[config.mk]
export PLATFORM = ihp-sg13g2
export DESIGN_NAME = fetch_unit_flat
export DESIGN_NICKNAME = d
export VERILOG_FILES = /design/src/rtl/fetch_pkg.sv /design/src/rtl/fetch_if.sv /design/src/rtl/fetch_queue.sv /design/src/rtl/fetch_unit.sv /design/src/flat_wrapper.sv
export SDC_FILE = /design/constraint.sdc
export NUM_CORES = 1
export LEC_CHECK = 0
export ABC_AREA = 1
export BUFFER_PORTS_ARGS = -buffer_cell sg13g2_buf_2
export CAP_MARGIN = 20
export CORE_MARGIN = 24
export CORE_UTILIZATION = 42
export CTS_CLUSTER_DIAMETER = 100
export DETAILED_ROUTE_END_ITERATION = 12
export PLACE_DENSITY = 0.66
export SYNTH_ARGS = -nofsm -noshare
export SYNTH_HDL_FRONTEND = slang
export SYNTH_SLANG_ARGS = --single-unit
[constraint.sdc]
create_clock -name clk -period 4.7 [get_ports clk]
set_input_delay 0.47 -clock clk [delete_from_list [all_inputs] [get_ports clk]]
set_output_delay 0.47 -clock clk [all_outputs]
set_load 0.01 [all_outputs]
[src/rtl/fetch_pkg.sv]
// Shared types and helpers for the instruction fetch stage.
package fetch_pkg;

  localparam int          DEF_DBITS       = 32;
  localparam int          DEF_INSTR_BYTES = 4;
  localparam logic [31:0] DEF_START_PC    = 32'h40;

  typedef struct packed {
    logic [DEF_DBITS-1:0] pc;
    logic [DEF_DBITS-1:0] instr;
  } fetch_entry_t;

  // Clears the sub-instruction offset bits; instrBytes must be a power of 2.
  function automatic logic [63:0] align_pc(input logic [63:0] addr, input int instrBytes);
    return addr & ~(64'(instrBytes) - 64'd1);
  endfunction

endpackage

[src/rtl/fetch_if.sv]
// Fetch-stage boundary: redirect in, imem request/response, decode-side queue head.
interface fetch_if #(parameter int DBITS = 32);

  logic             redirect;
  logic [DBITS-1:0] redirect_target;
  logic             imem_req;
  logic [DBITS-1:0] imem_addr;
  logic             imem_gnt;
  logic             imem_rvalid;
  logic [DBITS-1:0] imem_rdata;
  logic             out_valid;
  logic             out_ready;
  logic [DBITS-1:0] out_instr;
  logic [DBITS-1:0] out_pc;
  logic [DBITS-1:0] out_pc_plus;

  modport master (
    input  redirect, redirect_target, imem_gnt, imem_rvalid, imem_rdata, out_ready,
    output imem_req, imem_addr, out_valid, out_instr, out_pc, out_pc_plus
  );

  modport slave (
    output redirect, redirect_target, imem_gnt, imem_rvalid, imem_rdata, out_ready,
    input  imem_req, imem_addr, out_valid, out_instr, out_pc, out_pc_plus
  );

endinterface

[src/rtl/fetch_queue.sv]
// In-order FIFO, push visible at head next cycle; flush beats push/pop.
// No backpressure of its own: the producer must not push while full.
module fetch_queue import fetch_pkg::*; #(
  parameter int  DEPTH = 4,
  parameter type T     = fetch_entry_t
) (
  input  logic                   clk,
  input  logic                   reset,
  input  logic                   push,
  input  logic                   pop,
  input  logic                   flush,
  input  T                       pushData,
  output T                       headData,
  output logic [$clog2(DEPTH):0] count,
  output logic                   empty,
  output logic                   full
);

  localparam int AW = $clog2(DEPTH);

  T               mem [DEPTH];
  logic [AW-1:0]  rdPtr;
  logic [AW-1:0]  wrPtr;
  logic           doPush;
  logic           doPop;

  assign empty  = (count == '0);
  assign full   = (count == (AW+1)'(DEPTH));
  assign doPush = push & ~full;
  assign doPop  = pop & ~empty;

  always_ff @(posedge clk or negedge reset) begin
    if (!reset) begin
      rdPtr <= '0;
      wrPtr <= '0;
      count <= '0;
    end else if (flush) begin
      rdPtr <= '0;
      wrPtr <= '0;
      count <= '0;
    end else begin
      if (doPush) wrPtr <= wrPtr + AW'(1);
      if (doPop)  rdPtr <= rdPtr + AW'(1);
      count <= count + (AW+1)'(doPush) - (AW+1)'(doPop);
    end
  end

  always_ff @(posedge clk) begin
    if (doPush && !flush) mem[wrPtr] <= pushData;
  end

  assign headData = mem[rdPtr];

endmodule

[src/rtl/fetch_unit.sv]
// PC generation + imem request issue + fetch queue; response-to-out_valid is 1 cycle.
// Requests throttle so queued + live in-flight never exceed FQ_DEPTH; decode stalls via out_ready.
module fetch_unit import fetch_pkg::*; #(
  parameter int               DBITS       = DEF_DBITS,
  parameter logic [DBITS-1:0] START_PC    = DBITS'(DEF_START_PC),
  parameter int               INSTR_BYTES = DEF_INSTR_BYTES,
  parameter int               FQ_DEPTH    = 4
) (
  input logic      clk,
  input logic      reset,
  fetch_if.master  bus
);

  localparam int               CW   = $clog2(FQ_DEPTH) + 1;
  localparam logic [DBITS-1:0] STEP = DBITS'(INSTR_BYTES);

  typedef struct packed {
    logic [DBITS-1:0] pc;
    logic [DBITS-1:0] instr;
  } entry_t;

  logic [DBITS-1:0] pc;
  logic [DBITS-1:0] respPc;
  logic [DBITS-1:0] target;
  logic [CW-1:0]    outstanding;
  logic [CW-1:0]    outstandingNext;
  logic [CW-1:0]    discardCnt;
  logic [CW-1:0]    qCount;
  logic [CW-1:0]    liveInFlight;
  logic [CW:0]      occupancy;
  logic             granted;
  logic             pushEn;
  logic             popEn;
  logic             qEmpty;
  logic             qFull;
  entry_t           pushEntry;
  entry_t           head;

  // Discarded responses are already doomed, so they do not reserve queue space.
  assign liveInFlight    = outstanding - discardCnt;
  assign occupancy       = {1'b0, qCount} + {1'b0, liveInFlight};
  assign bus.imem_req    = reset & ~qFull & (occupancy < (CW+1)'(FQ_DEPTH));
  assign bus.imem_addr   = pc;
  assign granted         = bus.imem_req & bus.imem_gnt;
  assign outstandingNext = outstanding + CW'(granted) - CW'(bus.imem_rvalid);
  assign target          = DBITS'(align_pc(64'(bus.redirect_target), INSTR_BYTES));

  assign pushEn    = bus.imem_rvalid & (discardCnt == '0) & ~bus.redirect;
  assign popEn     = bus.out_valid & bus.out_ready;
  assign pushEntry = '{pc: respPc, instr: bus.imem_rdata};

  always_ff @(posedge clk or negedge reset) begin
    if (!reset) begin
      pc          <= START_PC;
      respPc      <= START_PC;
      outstanding <= '0;
      discardCnt  <= '0;
    end else begin
      outstanding <= outstandingNext;
      if (bus.redirect) begin
        // Everything still in flight after this edge belongs to the old path.
        pc         <= target;
        respPc     <= target;
        discardCnt <= outstandingNext;
      end else begin
        if (granted) pc <= pc + STEP;
        if (bus.imem_rvalid) begin
          if (discardCnt != '0) discardCnt <= discardCnt - CW'(1);
          else                  respPc     <= respPc + STEP;
        end
      end
    end
  end

  fetch_queue #(.DEPTH(FQ_DEPTH), .T(entry_t)) u_queue (
    .clk      (clk),
    .reset    (reset),
    .push     (pushEn),
    .pop      (popEn),
    .flush    (bus.redirect),
    .pushData (pushEntry),
    .headData (head),
    .count    (qCount),
    .empty    (qEmpty),
    .full     (qFull)
  );

  assign bus.out_valid   = ~qEmpty;
  assign bus.out_instr   = head.instr;
  assign bus.out_pc      = head.pc;
  assign bus.out_pc_plus = head.pc + STEP;

  assert property (@(posedge clk) disable iff (!reset) bus.imem_rvalid |-> outstanding != '0);

endmodule

[src/flat_wrapper.sv]
// flat-port wrapper written by rule: the top's interface ports become plain ports
module fetch_unit_flat import fetch_pkg::*;
#(
  parameter int               DBITS       = DEF_DBITS,
  parameter logic [DBITS-1:0] START_PC    = DBITS'(DEF_START_PC),
  parameter int               INSTR_BYTES = DEF_INSTR_BYTES,
  parameter int               FQ_DEPTH    = 4
)
  (clk, reset, bus_redirect, bus_redirect_target, bus_imem_gnt, bus_imem_rvalid, bus_imem_rdata, bus_out_ready, bus_imem_req, bus_imem_addr, bus_out_valid, bus_out_instr, bus_out_pc, bus_out_pc_plus);
  fetch_if #(.DBITS(DBITS)) bus_i ();
  input logic clk;
  input logic reset;
  input wire logic [$bits(bus_i.redirect)-1:0] bus_redirect;
  input wire logic [$bits(bus_i.redirect_target)-1:0] bus_redirect_target;
  input wire logic [$bits(bus_i.imem_gnt)-1:0] bus_imem_gnt;
  input wire logic [$bits(bus_i.imem_rvalid)-1:0] bus_imem_rvalid;
  input wire logic [$bits(bus_i.imem_rdata)-1:0] bus_imem_rdata;
  input wire logic [$bits(bus_i.out_ready)-1:0] bus_out_ready;
  output wire logic [$bits(bus_i.imem_req)-1:0] bus_imem_req;
  output wire logic [$bits(bus_i.imem_addr)-1:0] bus_imem_addr;
  output wire logic [$bits(bus_i.out_valid)-1:0] bus_out_valid;
  output wire logic [$bits(bus_i.out_instr)-1:0] bus_out_instr;
  output wire logic [$bits(bus_i.out_pc)-1:0] bus_out_pc;
  output wire logic [$bits(bus_i.out_pc_plus)-1:0] bus_out_pc_plus;
  assign bus_i.redirect = bus_redirect;
  assign bus_i.redirect_target = bus_redirect_target;
  assign bus_i.imem_gnt = bus_imem_gnt;
  assign bus_i.imem_rvalid = bus_imem_rvalid;
  assign bus_i.imem_rdata = bus_imem_rdata;
  assign bus_i.out_ready = bus_out_ready;
  assign bus_imem_req = bus_i.imem_req;
  assign bus_imem_addr = bus_i.imem_addr;
  assign bus_out_valid = bus_i.out_valid;
  assign bus_out_instr = bus_i.out_instr;
  assign bus_out_pc = bus_i.out_pc;
  assign bus_out_pc_plus = bus_i.out_pc_plus;
  fetch_unit #(.DBITS(DBITS), .START_PC(START_PC), .INSTR_BYTES(INSTR_BYTES), .FQ_DEPTH(FQ_DEPTH)) u_core (.clk(clk), .reset(reset), .bus(bus_i));
endmodule
[ihp-sg13g2_excerpts/config.mk]
# From ihp-sg13g2/config.mk (excerpt)
# A value set with ?= is a default, which the design's own settings replace.
export DONT_USE_CELLS += \
sg13g2_lgcp_1 \
sg13g2_sighold \
sg13g2_slgcp_1 \
sg13g2_dfrbp_2
export MIN_ROUTING_LAYER    ?= Metal2
export MAX_ROUTING_LAYER    ?= Metal5
[ihp-sg13g2_excerpts/tech.lef]
# From ihp-sg13g2/lef/sg13g2_tech.lef (excerpt)
LAYER Metal2
  TYPE ROUTING ;
  DIRECTION VERTICAL ;
  PITCH 0.48 ;
  WIDTH 0.20 ;
END Metal2
LAYER Metal3
  TYPE ROUTING ;
  DIRECTION HORIZONTAL ;
  PITCH 0.42 ;
  WIDTH 0.20 ;
END Metal3
LAYER Metal4
  TYPE ROUTING ;
  DIRECTION VERTICAL ;
  PITCH 0.48 ;
  WIDTH 0.20 ;
END Metal4
LAYER Metal5
  TYPE ROUTING ;
  DIRECTION HORIZONTAL ;
  PITCH 0.42 ;
  WIDTH 0.20 ;
END Metal5
# From ihp-sg13g2/lef/sg13g2_stdcell.lef (excerpt)
SITE CoreSite
  CLASS CORE ;
  SIZE 0.48 BY 3.78 ;
END CoreSite
[ihp-sg13g2_excerpts/setRC.tcl]
# From ihp-sg13g2/setRC.tcl (excerpt)
# kohm/um and pF/um, for estimates until the routed wires are extracted.
set_layer_rc -layer Metal2 -resistance 2.53519E-03 -capacitance 1.69121E-04
set_layer_rc -layer Metal3 -resistance 1.54329E-03 -capacitance 1.82832E-04
set_layer_rc -layer Metal4 -resistance 6.31424E-04 -capacitance 1.66454E-04
set_layer_rc -layer Metal5 -resistance 6.84051E-04 -capacitance 8.57431E-05
set_wire_rc -signal -resistance 2.07259E-03 -capacitance 1.73072E-04
set_wire_rc -clock -resistance 2.48603E-03 -capacitance 1.44812E-04
[ihp-sg13g2_excerpts/cells.lib]
/* An excerpt, not the whole library; the values are those that the flow read. It holds, for a
   selection of cell families, the type with the most total area after synthesis (run 1). Some cells
   of the worst setup path after layout (run 1) are included. Some of that path's arcs have their
   delay table, with only the index points near the path's slews and loads. The other tables are
   samples, cut to their first index points. Other cells, attributes and tables are omitted. */
/* ihp-sg13g2/lib/sg13g2_stdcell_typ_1p20V_25C.lib */
library (sg13g2_stdcell_typ_1p20V_25C) {
  delay_model : table_lookup;
  capacitive_load_unit (1,pf);
  leakage_power_unit : "1pW";
  time_unit : "1ns";
  voltage_unit : "1V";
  nom_temperature : 25;
  nom_voltage : 1.2;
  operating_conditions (sg13g2_stdcell_typ_1p20V_25C) {
    process : 1;
    temperature : 25;
    voltage : 1.2;
  }
  power_lut_template (POWER_7x7ds1) {
    variable_1 : input_transition_time;
    variable_2 : total_output_net_capacitance;
  }
  lu_table_template (TIMING_DELAY_7x7ds1) {
    variable_1 : input_net_transition;
    variable_2 : total_output_net_capacitance;
  }
  power_lut_template (passive_POWER_7x1ds1) {
    variable_1 : input_transition_time;
  }
  cell (sg13g2_a21oi_1) {
    area : 9.072;
    pin (Y) {
      direction : "output";
      function : "!((A1*A2)+B1)";
      max_capacitance : 0.3;
      timing () {
        related_pin : "A1";
        timing_sense : negative_unate;
        timing_type : combinational;
        cell_fall (TIMING_DELAY_7x7ds1) {
          index_1 ("0.0186, 0.0966, 0.174");
          index_2 ("0.001, 0.0234");
          values ( \
            "0.0394872, 0.134277", \
            "0.0686326, 0.176287", \
            "0.0868663, 0.213236" \
          );
        }
      }
    }
    pin (A1) {
      direction : "input";
      capacitance : 0.00301392;
    }
    pin (A2) {
      direction : "input";
      capacitance : 0.00304949;
    }
    pin (B1) {
      direction : "input";
      capacitance : 0.00287829;
    }
  }
  cell (sg13g2_buf_1) {
    area : 7.2576;
    pin (X) {
      direction : "output";
      function : "A";
      max_capacitance : 0.3;
      timing () {
        related_pin : "A";
        timing_sense : positive_unate;
        timing_type : combinational;
        cell_rise (TIMING_DELAY_7x7ds1) {
          index_1 ("0.0186, 0.0966, 0.174, 0.3294, 0.6408");
          index_2 ("0.0234, 0.039, 0.0648");
          values ( \
            "0.115315, 0.158891, 0.230819", \
            "0.149228, 0.192875, 0.26469", \
            "0.170779, 0.214343, 0.286279", \
            "0.202704, 0.246186, 0.317797", \
            "0.249008, 0.292117, 0.363637" \
          );
        }
      }
    }
    pin (A) {
      direction : "input";
      capacitance : 0.00226339;
    }
  }
  cell (sg13g2_dfrbpq_1) {
    area : 48.9888;
    cell_leakage_power : 510.516;
    pin (Q) {
      direction : "output";
      function : "IQ";
      max_capacitance : 0.3;
      timing () {
        related_pin : "CLK";
        timing_sense : non_unate;
        timing_type : rising_edge;
        cell_rise (TIMING_DELAY_7x7ds1) {
          index_1 ("0.0186, 0.0966, 0.174");
          index_2 ("0.001, 0.0234");
          values ( \
            "0.156312, 0.221556", \
            "0.193883, 0.259702", \
            "0.219552, 0.28525" \
          );
        }
      }
    }
    pin (CLK) {
      direction : "input";
      capacitance : 0.00276968;
      internal_power () {
        rise_power (passive_POWER_7x1ds1) {
          index_1 ("0.0186, 0.0966");
          values ( \
            "0.0110468, 0.0106605" \
          );
        }
      }
    }
    pin (D) {
      direction : "input";
      capacitance : 0.00141962;
    }
    pin (RESET_B) {
      direction : "input";
      capacitance : 0.00508666;
    }
    ff (IQ,IQN) {
      clear : "RESET_B'";
      clocked_on : "CLK";
      next_state : "D";
    }
  }
  cell (sg13g2_nand2_1) {
    area : 7.2576;
    cell_leakage_power : 81.2456;
    pin (Y) {
      direction : "output";
      function : "!(A*B)";
      max_capacitance : 0.3;
      internal_power () {
        related_pin : "B";
        rise_power (POWER_7x7ds1) {
          index_1 ("0.0186, 0.0966");
          index_2 ("0.001, 0.0234, 0.039");
          values ( \
            "0.00191815, 0.00206323, 0.00203896", \
            "0.00176814, 0.00192937, 0.00193448" \
          );
        }
      }
    }
    pin (A) {
      direction : "input";
      capacitance : 0.00288593;
    }
    pin (B) {
      direction : "input";
      capacitance : 0.00297812;
    }
  }
  cell (sg13g2_nor3_2) {
    area : 16.3296;
    pin (Y) {
      direction : "output";
      function : "!(A+B+C)";
      max_capacitance : 0.6;
      timing () {
        related_pin : "B";
        timing_sense : negative_unate;
        timing_type : combinational;
        cell_rise (TIMING_DELAY_7x7ds1) {
          index_1 ("0.174, 0.3294, 0.6408");
          index_2 ("0.001, 0.0468, 0.078");
          values ( \
            "0.103805, 0.324675, 0.46273", \
            "0.121817, 0.374676, 0.516109", \
            "0.144463, 0.459076, 0.61494" \
          );
        }
      }
    }
    pin (A) {
      direction : "input";
      capacitance : 0.00575969;
    }
    pin (B) {
      direction : "input";
      capacitance : 0.0057518;
    }
    pin (C) {
      direction : "input";
      capacitance : 0.00557185;
    }
  }
  cell (sg13g2_o21ai_1) {
    area : 9.072;
    cell_leakage_power : 126.64;
    pin (Y) {
      direction : "output";
      function : "!((A1+A2)*B1)";
      max_capacitance : 0.3;
    }
    pin (A1) {
      direction : "input";
      capacitance : 0.00337155;
    }
    pin (A2) {
      direction : "input";
      capacitance : 0.0033406;
    }
    pin (B1) {
      direction : "input";
      capacitance : 0.00320963;
    }
  }
}
# --- Cells and area after synthesis (run 1), for the excerpt's cell types ---
synth_cells_by_type:
  columns: ["cell", "n", "area_um2"]
  rows:
  - ["dfrbpq_1", 321, 15725.4]
  - ["nand2_1", 422, 3062.7]
  - ["o21ai_1", 249, 2258.9]
  - ["a21oi_1", 204, 1850.7]
  - ["buf_1", 126, 914.5]
  - ["nor3_2", 13, 212.3]
  - ["other types (23)", 525, 4590.8]
  - ["all cells", 1860, 28615.3]

# --- Slew, load and delay along the final worst setup path (run 1) ---
# With extracted wires. A load is pins plus wire; the timer also models wire resistance, so a delay can differ from the table's value at that load.
layout_path_start:
  path_type: "register to output"
  launch_clock_arrival_ns: 0.3176
layout_arcs:
  columns: ["cell", "arc", "edges", "input_wire_delay_ns", "in_slew_ns", "output_load_pF", "cell_delay_ns"]
  rows:
  - ["dfrbpq_1", "CLK->Q", "rise->rise", 0.0000, 0.0264, 0.0184, 0.2107]
  - ["buf_1", "A->X", "rise->rise", 0.0001, 0.0825, 0.0416, 0.1938]
  - ["buf_1", "A->X", "rise->rise", 0.0003, 0.1746, 0.0445, 0.2287]
  - ["buf_1", "A->X", "rise->rise", 0.0006, 0.1868, 0.0433, 0.2281]
  - ["buf_1", "A->X", "rise->rise", 0.0008, 0.1820, 0.0318, 0.1958]
  - ["a21oi_1", "A1->Y", "rise->fall", 0.0004, 0.1360, 0.0047, 0.0973]
  - ["a22oi_1", "A1->Y", "fall->rise", 0.0001, 0.0659, 0.0251, 0.2154]
  - ["nand4_1", "B->Y", "rise->fall", 0.0002, 0.2387, 0.0225, 0.3262]
  - ["nor3_2", "C->Y", "fall->rise", 0.0002, 0.2900, 0.0202, 0.2072]
  - ["nand4_1", "A->Y", "rise->fall", 0.0003, 0.1889, 0.0173, 0.2532]
  - ["nor3_2", "B->Y", "fall->rise", 0.0001, 0.2368, 0.0096, 0.1548]
  - ["buf_8", "A->X", "rise->rise", 0.0001, 0.1160, 0.0290, 0.1108]
  - ["nand4_1", "A->Y", "rise->fall", 0.0011, 0.0315, 0.0140, 0.1659]
  - ["nor3_2", "C->Y", "fall->rise", 0.0001, 0.2111, 0.0314, 0.2471]
  - ["nand4_1", "A->Y", "rise->fall", 0.0006, 0.2435, 0.0170, 0.2674]
  - ["xnor2_1", "B->Y", "fall->rise", 0.0005, 0.2472, 0.0141, 0.2060]
  - ["buf_2", "A->X", "rise->rise", 0.0003, 0.1722, 0.0162, 0.1412]
layout_path_end:
  t_arrival_ns: 3.7733
  t_required_ns: 4.2300
  setup_slack_ns: 0.4567

==> summary.txt, run 1 <==
Power and ir drop
  • Worst vdd ir: 6620 uV
  • P_leak: 2190 nW
  • Tot Pwr: 9.65 mW
  • Pwr/cell area: 276 mW/mm^2

Worst setup path
  • Critical Path Source Type: flop
  • Worst stage delay on the critical path: 0.33 ns
  • R2R setup slack: 1.72 ns
  • WP data required: 4.23 ns
  • Critical path peak fanout: 8
  • R2R Path End: u_core.respPc[31]
  • R2R depth: 14
  • Critical Path AT: 3.77 ns
  • Critical path's slowest cell: nand4_1
  • Worst r2r src: u_core.respPc[2]
  • Cell family with most CP delay: simple AND/OR/NAND/NOR gates
  • Buffer and inverter count on the worst path: 6
  • Nature of the critical path endpoint: primary output
  • Crit Path Category: reg2out
  • Worst-path cell chain: buf_1 -> buf_1 -> buf_1 -> buf_1 -> a21oi_1 -> a22oi_1 -> nand4_1 -> nor3_2 -> nand4_1 -> nor3_2 -> buf_8 -> nand4_1 -> nor3_2 -> nand4_1 -> xnor2_1 -> buf_2

Placed design
  • Setup WS pre-CTS: 0.621 ns
  • Detailed placer's ending HPWL: 46500 microns
  • GP Congestion: 0.534
  • Cell Area, Placed: 0.0325 sq mm
  • IO Port Bufs: 191

Die
  • Tap cell count: 0
  • Initial Util: 42.7%
  • Die width: 309 microns
  • Core Region: 0.0670 sq mm
  • Die Ht: 309 microns
  • Num ports: 200
  • Cell Rows: 68
  • Die Area: 0.0955 sq mm

Synth
  • Post-synthesis sequential area ratio: 55.0%
  • Synth Instances: 1860
  • Syn. warnings: 1
  • Mapped Area: 0.0286 sq mm
  • Average cell area after synthesis: 15.4 sq um
  • Yosys reg bits: 321
  • Post-synth cell types: 29

STA
  • RSZ-0062 raised after global routing: false
  • Post-route minimum period: 4.24 ns
  • Setup TNS Final: 0 ns
  • Least-Margin Pin Slew: 0.853 ns
  • Pins over their fanout limit: 0
  • Final worst setup slack: 0.457 ns
  • Slew margin rel.: 66.0%
  • Final hold vios: 0
  • Final setup vio count: 0
  • Fmax: 0.236 GHz
  • Skew final: 0.0127 ns
  • Final Cycle Share: 90.3%
  • Final max-slew violation count: 0

Clock network
  • CTS tree: done
  • H-tree levels: 3
  • Clock latency on the worst-skew pair: 0.33 ns
  • Cts hold-fix bufs: 0
  • CTS Buffer Depth: 3
  • CTS Root Cell: buf_8
  • CTS Buf Count: 50
  • Clk slew on worst S/H paths: 0.03 ns
  • Sink Count: 321

Global route
  • Initial antenna violation count: 0
  • Number of global-route vias before repair: 14045
  • Total GRT Usage: 7.87%
  • Busiest grt layer: Metal2
  • GRT overflow: 0
  • Metal3 global-route usage: 14.4%
  • Metal2 Use GR: 17.1%
  • First-pass GRT wire length: 90700 microns
  • Largest net degree at the start of global routing: 9
  • Metal4 GRT Util: 0.126%

Routing
  • Wire length on Metal4: 1110 microns
  • DR DRC count: 0
  • Metal2 Wirelength: 28300 microns
  • Metal3 WL post-DR: 29200 microns
  • Routed WL per cell: 24.3 microns
  • Via count: 13573
  • DRT antenna net count: 0
  • Final WL: 58600 microns
  • DR pass1 iterations: 4
  • Iter 0 DRT Violations: 534
  • Drt via density: 5.64

Final layout
  • Fin nets: 2471
  • Fraction of layout cells with a size suffix above 1: 11.4%
  • Final instance area: 0.0349 sq mm
  • Layout area overhead: 22.1%
  • Diode count: 0

Run
  • Max Cap Violations: 0

Min path
  • Hold path depth: 2
  • Hold Path End: u_core.u_queue.mem[0][51]
  • HP Class: reg2reg
  • Hold Crit Start: u_core.u_queue.mem[0][51]

Status
  • Outcome: completed
how the worst max path moves through the flow:
stage                            startpoint                  end  slack (ns)  cells past startpoint
CTS                 u_core.u_queue.rdPtr[0]  bus_out_pc_plus[31]        0.25                     19
detailed placement  u_core.u_queue.rdPtr[0]  bus_out_pc_plus[31]        0.62                     19
global route        u_core.u_queue.rdPtr[0]  bus_out_pc_plus[31]        0.01                     20
finish              u_core.u_queue.rdPtr[0]  bus_out_pc_plus[31]        0.46                     16
floorplan           u_core.u_queue.rdPtr[0]  bus_out_pc_plus[27]        1.80                     17
global placement    u_core.u_queue.rdPtr[0]  bus_out_pc_plus[31]        0.81                     19
sequential cells by signal, summed over array words and instances, names as in the netlist:
signal,count
u_core.outstanding,3
u_core.u_queue.mem,248
u_core.bus.imem_addr,30
u_core.discardCnt,3
u_core.respPc,30
u_core.u_queue.count,3
u_core.u_queue.wrPtr,2
u_core.u_queue.rdPtr,2
per-stage QoR:
stage,util (%),instances,hold slack [ns]
3_3_place_gp,48.4,2347,0.277
4_1_cts,52.1,2406,0.289
5_1_grt,52.1,2408,0.301
6_report,52.1,2408,0.287
2_1_floorplan,-,2112,0.268
3_5_place_dp,48.4,2347,0.281
tightest hold or removal path: cells and delay by family, from the launching register on:
family	cells	cell delay (ns)
AO/OA/AOI/OAI	1	0.04
flip-flops	1	0.17
AND/OR/NAND/NOR	1	0.04
power breakdown:
part           switching, mW  internal [mW]
sequential             0.278           4.64
clock                  0.827           1.65
combinational           1.41          0.843
timing repair:
item,in CTS,in global routing
setup endpoints to repair,0,1
setup buffers,0,2
endpoints found under the hold margin,0,0
gates resized for setup,0,0
per-layer routing:
layer | vias to the layer above | share of wire (%)
Metal5 | - | 0
Metal4 | 0 | 1.9
Metal2 | 6132 | 48
Metal1 | 7261 | -
Metal3 | 180 | 50
Yosys cell counts (all sizes together):
master | instances | area share (%)
nand2 | 425 | 11
nor2 | 110 | 2.8
nand3b | 3 | 0.13
nor3 | 21 | 1.0
dfrbpq | 321 | 55
o21ai | 249 | 7.9
nand2b | 11 | 0.35
xnor2 | 41 | 2.1
nand4 | 15 | 0.57
nor4 | 1 | 0.038
tiehi | 1 | 0.025
inv | 148 | 2.8
a21o | 5 | 0.22
tielo | 1 | 0.025
xor2 | 12 | 0.61
a21oi | 206 | 6.6
nand3 | 64 | 2.0
buf | 131 | 3.5
nor2b | 10 | 0.33
a22oi | 85 | 3.2
cell usage in the layout (no fill, tap or decap), drive strengths merged:
cell / Yosys / final
buf: 131 / 426
nand2: 425 / 425
dfrbpq: 321 / 321
o21ai: 249 / 249
tiehi: 1 / 248
a21oi: 206 / 206
inv: 148 / 149
nor2: 110 / 110
a22oi: 85 / 85
nand3: 64 / 64
xnor2: 41 / 41
nor3: 21 / 21
nand4: 15 / 15
xor2: 12 / 12
nand2b: 11 / 11
nor2b: 10 / 10
tielo: 1 / 6
a21o: 5 / 5
nand3b: 3 / 3
nor4: 1 / 1
logic make-up after synthesis:
kind of cell / after synthesis / synth area share, %
simple gates: 660 / 18.1
compound gates: 545 / 17.9
flops: 321 / 55.0
buf+inv: 279 / 6.31
xor+xnor: 53 / 2.69
other cells: 2 / 0.0507
final cells by class:
cell class | count | area (sq um)
multi-input combinational | 1258 | 11100
clock buffer | 58 | 2430
inverter | 148 | 811
sequential | 321 | 15700
fill | 3831 | 32100
timing repair buffer | 368 | 3040
tie | 254 | 1840
clock inverter | 1 | 5.44
Note: power is estimated with default switching activity, not from simulation.
==> run 2: changes to the inputs <==
HOLD_SLACK_MARGIN = 0.06   (was unset)
RECOVER_POWER = 100   (was unset)
==> summary.txt, run 2 (synthesis gave the netlist of run 1 again) <==
Worst setup path
  • Buffer and inverter count on the worst path: 4
  • Worst stage delay on the critical path: 0.30 ns
  • WP data required: 4.23 ns
  • Critical path peak fanout: 7
  • Nature of the critical path endpoint: primary output
  • Worst-path cell chain: buf_1 -> buf_1 -> nand2_1 -> nand3_1 -> nand2_2 -> nor2_1 -> nand2_1 -> nor2_1 -> nand2_2 -> nor3_2 -> nand4_1 -> nor3_2 -> nand4_1 -> nor3_2 -> buf_8 -> nand4_1 -> nor3_2 -> nand4_1 -> xnor2_1 -> buf_2
  • Critical path's slowest cell: nand4_1
  • Critical Path Source Type: flop
  • Crit Path Category: reg2out
  • Cell family with most CP delay: simple AND/OR/NAND/NOR gates
  • Critical Path AT: 3.77 ns

STA
  • Post-route minimum period: 4.24 ns
  • Setup TNS Final: 0 ns
  • RSZ-0062 raised after global routing: false
  • Fmax: 0.236 GHz
  • Final setup vio count: 0
  • Final Cycle Share: 90.2%
  • Skew final: 0.0117 ns
  • Slew margin rel.: 66.4%
  • Pins over their fanout limit: 0
  • Least-Margin Pin Slew: 0.843 ns
  • Final max-slew violation count: 0
  • Final hold vios: 0

Routing
  • Final WL: 58600 microns
  • DR pass1 iterations: 4
  • Routed WL per cell: 24.3 microns
  • DR DRC count: 0
  • DRT antenna net count: 0
  • Iter 0 DRT Violations: 554
  • Via count: 13562
  • Drt via density: 5.63

Clock network
  • H-tree levels: 3
  • Sink Count: 321
  • CTS Buf Count: 50
  • Clk slew on worst S/H paths: 0.03 ns
  • CTS resizes: 0
  • CTS Root Cell: buf_8
  • Clock latency on the worst-skew pair: 0.33 ns
  • Cts hold-fix bufs: 0
  • CTS Buffer Depth: 3
  • CTS tree: done

Global route
  • Largest net degree at the start of global routing: 9
  • Initial antenna violation count: 0
  • First-pass GRT wire length: 90700 microns
  • Total GRT Usage: 7.87%
  • GRT overflow: 0
  • Number of global-route vias before repair: 14045

Die
  • Die Ht: 309 microns
  • Initial Util: 42.7%
  • Num ports: 200
  • Cell Rows: 68
  • Core Region: 0.0670 sq mm
  • Tap cell count: 0
  • Die Area: 0.0955 sq mm
  • Die width: 309 microns

Final layout
  • Multi-input gate area: 0.0110 sq mm
  • Diode count: 0
  • Fin nets: 2471
  • Max reg flops: 248
  • Fraction of layout cells with a size suffix above 1: 6.23%
  • Reg area: 0.0157 sq mm
  • Leading cell type in the layout, fill and taps excluded: nand2_1
  • Layout area overhead: 21.0%
  • Largest reg by FF count: u_core.u_queue.mem
  • Final instance area: 0.0346 sq mm
  • Final core area utilization: 51.7%
  • Commonest cells after routing, fill and taps aside: nand2_1 (423), dfrbpq_1 (321), buf_1 (284), o21ai_1 (249), tiehi (248)
  • Filler cells: 3898

Run
  • Max Cap Violations: 0

Power and ir drop
  • Tot Pwr: 9.54 mW
  • Sw Share: 26.2%
  • Clk network pwr share: 26.0%
  • Worst vdd ir: 6940 uV
  • Comb power frac: 22.5%
  • Net switching power: 2.50 mW
  • Pwr/cell area: 275 mW/mm^2
  • P_leak: 2190 nW
  • Reg power frac: 51.6%
  • P_int: 7.04 mW

Placed design
  • GP Congestion: 0.534
  • IO Port Bufs: 191
  • Cell Area, Placed: 0.0325 sq mm
  • Detailed placer's ending HPWL: 46500 microns

Min path
  • HP Class: reg2reg

Status
  • Outcome: completed
## run 2: cell types whose count changed in the layout (fill, tap and decap cells not counted), moves of 3 or more
| cell | delta |
|---|---|
| buf_1 | +109 |
| buf_2 | -109 |
| nor3_1 | +9 |
| nor3_2 | -9 |
| nor2_1 | +3 |
| nor2_2 | -3 |
## run 2: stage by stage
| step | hold WS [ns] | setup WS, ns | instances |
|---|---|---|---|
| final | 0.287 | 0.459 | 2408 |
| after global routing | 0.301 | 0.00923 | 2408 |
| after floorplan | 0.268 | 1.80 | 2112 |
| after detailed placement | 0.281 | 0.621 | 2347 |
| after CTS | 0.289 | 0.254 | 2406 |
| after global placement | 0.277 | 0.807 | 2347 |
## run 2: timing repair
action / 4_1_cts / 5_1_grt
hold endpoints to repair: 0 / 0
setup endpoints to repair: 0 / 1
setup buffers: 0 / 2
## run 2: worst reg2reg max path, stage delays in order (launching register included)
cell and delay (ns):
dfrbpq_1 0.22, nand3_1 0.17, nor3_1 0.26, nand4_1 0.32, nor3_1 0.28, nand4_1 0.32
nor3_1 0.30, nand4_1 0.28, nor3_1 0.29, nand4_1 0.29, nor3_1 0.34, nand3_1 0.17
nand2_1 0.06, nand3_1 0.10, a21oi_2 0.07
## run 2: layout make-up
type                       count  share of cell area (%)
clock buffer                  58                    7.03
timing repair buffer         368                    8.19
multi-input combinational   1258                    31.7
sequential                   321                    45.4
clock inverter                 1                  0.0157
inverter                     148                    2.33
tie                          254                    5.32
## run 2: power by group through the flow
stage | clock [mW] | sequential, mW | combinational [mW]
2_1_floorplan | 0 | 4.87 | 1.37
3_3_place_gp | 0 | 4.93 | 2.23
5_1_grt | 2.60 | 4.97 | 2.44
4_1_cts | 2.51 | 4.92 | 2.29
3_5_place_dp | 0 | 4.95 | 2.28
6_report | 2.48 | 4.92 | 2.14
## run 2: routing by layer
metal,wire [microns],vias up,global-route usage [%]
Metal3,29200,152,14.4
Metal5,0,-,0
Metal4,796,0,0.126
Metal2,28600,6154,17.1
Metal1,-,7256,-
## run 2: path summary, 6_finish.rpt
kind	to	cells after the start	from	slack (ns)
max	bus_out_pc_plus[31]	20	u_core.u_queue.rdPtr[0]	0.46
min	u_core.u_queue.mem[0][51]	2	u_core.u_queue.mem[0][51]	0.29
max reg2reg	u_core.respPc[31]	14	u_core.respPc[2]	1.11
min reg2reg	u_core.u_queue.mem[0][51]	2	u_core.u_queue.mem[0][51]	0.29
max in group asynchronous	u_core.respPc[17]	6	reset	2.97
min in group asynchronous	u_core.bus.imem_addr[5]	1	reset	0.50
==> run 3: changes to the inputs <==
ABC_CLOCK_PERIOD_IN_PS = 4700   (was unset)
REMOVE_ABC_BUFFERS = 1   (was unset)
SYNTH_HIERARCHICAL = 1   (was unset)
==> summary.txt, run 3 <==
Routing
  • DRT antenna net count: 0
  • DR pass1 iterations: 5
  • Metal3 WL post-DR: 28900 microns
  • Iter 0 DRT Violations: 704
  • DR DRC count: 0
  • Wire length on Metal4: 910 microns
  • Drt via density: 5.70
  • Via count: 13894
  • Final WL: 62000 microns
  • Metal2 Wirelength: 32100 microns
  • Routed WL per cell: 25.4 microns

Global route
  • GRT overflow: 0
  • Number of global-route vias before repair: 14438
  • Largest net degree at the start of global routing: 9
  • First-pass GRT wire length: 95800 microns
  • Initial antenna violation count: 0
  • Total GRT Usage: 8.10%

Worst setup path
  • R2R depth: 20
  • Critical path peak fanout: 7
  • Critical Path AT: 3.81 ns
  • Worst r2r src: u_core/bus.imem_addr[2]
  • Critical Path Source Type: flop
  • Critical path's slowest cell: dfrbpq_1
  • Buffer and inverter count on the worst path: 5
  • Instance count on the critical path: 29
  • Crit Path Category: reg2out
  • Worst stage delay on the critical path: 0.21 ns
  • Nature of the critical path endpoint: primary output
  • Most frequent CP cell: nand2_2
  • Cell family with most CP delay: simple AND/OR/NAND/NOR gates
  • Crit path from: u_core/u_queue/rdPtr[0]
  • WP data required: 4.23 ns

Die
  • Die Area: 0.0979 sq mm
  • Die Ht: 313 microns
  • Num ports: 200
  • Tap cell count: 0
  • Die width: 313 microns
  • Core Region: 0.0690 sq mm
  • Initial Util: 42.7%
  • Cell Rows: 69

Synth
  • Yosys reg bits: 329
  • Most instantiated cells after synthesis: nand2_1 (481), dfrbpq_1 (329), o21ai_1 (313)
  • Area share of the largest cell type after synthesis: 54.7%
  • Mapped Area: 0.0295 sq mm
  • Synth Instances: 1870
  • Post-synth cell types: 32
  • Post-synth top flop: dfrbpq_1
  • Post-synthesis sequential area ratio: 54.7%
  • Syn. warnings: 5
  • Most frequent cell after synthesis: nand2_1
  • Cell taking the most area after synthesis: dfrbpq_1
  • Synth top area cells: dfrbpq_1 (55%), nand2_1 (12%), o21ai_1 (9.6%)
  • Average cell area after synthesis: 15.8 sq um

Placed design
  • Cell Area, Placed: 0.0331 sq mm
  • IO Port Bufs: 195
  • Cell Count Post-Placement: 2374
  • GP Congestion: 0.556
  • Detailed placer's ending HPWL: 48800 microns

Clock network
  • Clk slew on worst S/H paths: 0.03 ns
  • CTS tree: done
  • Sink Count: 329
  • H-tree levels: 3
  • Clock latency on the worst-skew pair: 0.33 ns
  • CTS Buf Count: 51
  • CTS Buffer Depth: 3
  • CTS Root Cell: buf_8

Min path
  • Hold path depth: 2
  • HP Class: reg2reg
  • Hold Crit Start: u_core/u_queue/mem[0][15]

Power and ir drop
  • Clk network pwr share: 29.0%
  • Sw Share: 22.7%
  • P_int: 6.61 mW
  • P_leak: 2250 nW
  • Pwr/cell area: 242 mW/mm^2
  • Comb power frac: 16.8%
  • Net switching power: 1.94 mW
  • Reg power frac: 54.2%
  • Worst vdd ir: 5640 uV

STA
  • Setup TNS Final: 0 ns
  • Skew final: 0.0100 ns
  • Final Hold Slack: 0.285 ns
  • Slew margin rel.: 78.1%
  • Least-Margin Pin Slew: 0.550 ns
  • Final max-slew violation count: 0
  • Post-route minimum period: 4.28 ns
  • Final hold vios: 0
  • Pins over their fanout limit: 0
  • Final setup vio count: 0
  • Final Cycle Share: 91.2%
  • Fmax: 0.233 GHz

Final layout
  • Fraction of layout cells with a size suffix above 1: 6.93%
  • Largest reg by FF count: u_core/u_queue/mem
  • Fin nets: 2503
  • Layout area overhead: 19.9%
  • Diode count: 0
  • Commonest cells after routing, fill and taps aside: nand2_1 (490), dfrbpq_1 (329), o21ai_1 (313), buf_1 (285), tiehi (256)
  • Final instance area: 0.0353 sq mm
  • Max reg flops: 256
  • Leading cell type in the layout, fill and taps excluded: nand2_1
  • Layout Cells excl Fill: 2439
  • Final core area utilization: 51.2%

Status
  • Outcome: completed

Run
  • Max Cap Violations: 0
-- run 3: worst paths after layout --
kind	end	slack (ns)
worst min register to register	u_core/u_queue/mem[0][15]	0.29
min in group asynchronous	u_core/bus.imem_addr[25]	0.48
worst max register to register	u_core/bus.imem_addr[30]	0.90
worst max-delay path	bus_out_pc_plus[29]	0.42
max in group asynchronous	u_core/bus.imem_addr[14]	3.00
worst min-delay path	u_core/u_queue/mem[0][15]	0.29
-- run 3: power by group through the flow --
stage / sequential [mW] / combinational (mW) / clock [mW]
floorplan: 4.62 / 0.852 / 0
global placement: 4.66 / 1.51 / 0
detailed placement: 4.67 / 1.54 / 0
CTS: 4.64 / 1.55 / 2.51
global route: 4.68 / 1.62 / 2.62
finish: 4.64 / 1.43 / 2.48
-- run 3: per-stage QoR --
stage / total power, mW / setup WS (ns)
2_1_floorplan: 5.48 / -1.26
3_3_place_gp: 6.17 / 0.556
3_5_place_dp: 6.21 / 0.368
4_1_cts: 8.70 / 0.00515
5_1_grt: 8.92 / -0.00332
6_report: 8.56 / 0.415
-- run 3: cells by family after synthesis --
family	Yosys count	synth area share, %
AOI/OAI and AO/OA	575	18.3
buffers and inverters	275	6.97
other	2	0.0493
DFF	329	54.7
and+or+nand+nor	624	16.8
xor gates and xnor gates	64	3.15
muxes	1	0.0616
-- run 3: worst reg2reg max path: stages, from the launching register on --
cell and delay (ns):
dfrbpq_1 0.22, nand2_1 0.10, nor2_1 0.09, nand2_1 0.11
nor2_1 0.13, nand2_1 0.11, nor2_1 0.11, nand2_1 0.13
nor3_1 0.25, nand4_1 0.30, nor3_1 0.52, nand4_1 0.33
nor3_1 0.33, nand4_1 0.27, nor2_1 0.14, nand2_1 0.10
nor2_1 0.12, nand3_1 0.15, nand2b_2 0.05, nand3_1 0.07
nand2_1 0.05
-- run 3: metal layers --
metal	vias to the layer above	part of all wire (%)	track usage (%)
Metal3	192	47	13.8
Metal2	6339	52	19.0
Metal1	7355	-	-
Metal5	-	0.066	0
Metal4	8	1.5	0.0651
-- run 3: cell type report --
| class | count | area, sq um |
|---|---|---|
| clock buffer | 58 | 2410 |
| tie | 260 | 1890 |
| fill | 4090 | 33700 |
| multi-input combinational | 1264 | 11200 |
| inverter | 152 | 829 |
| sequential | 329 | 16100 |
| clock inverter | 1 | 10.9 |
| timing repair buffer | 375 | 2890 |
-- run 3: repair_timing --
item                       CTS  global route
gates resized for setup      0             5
hold buffers                 0             0
setup buffers                0             6
setup endpoints to repair    0             5
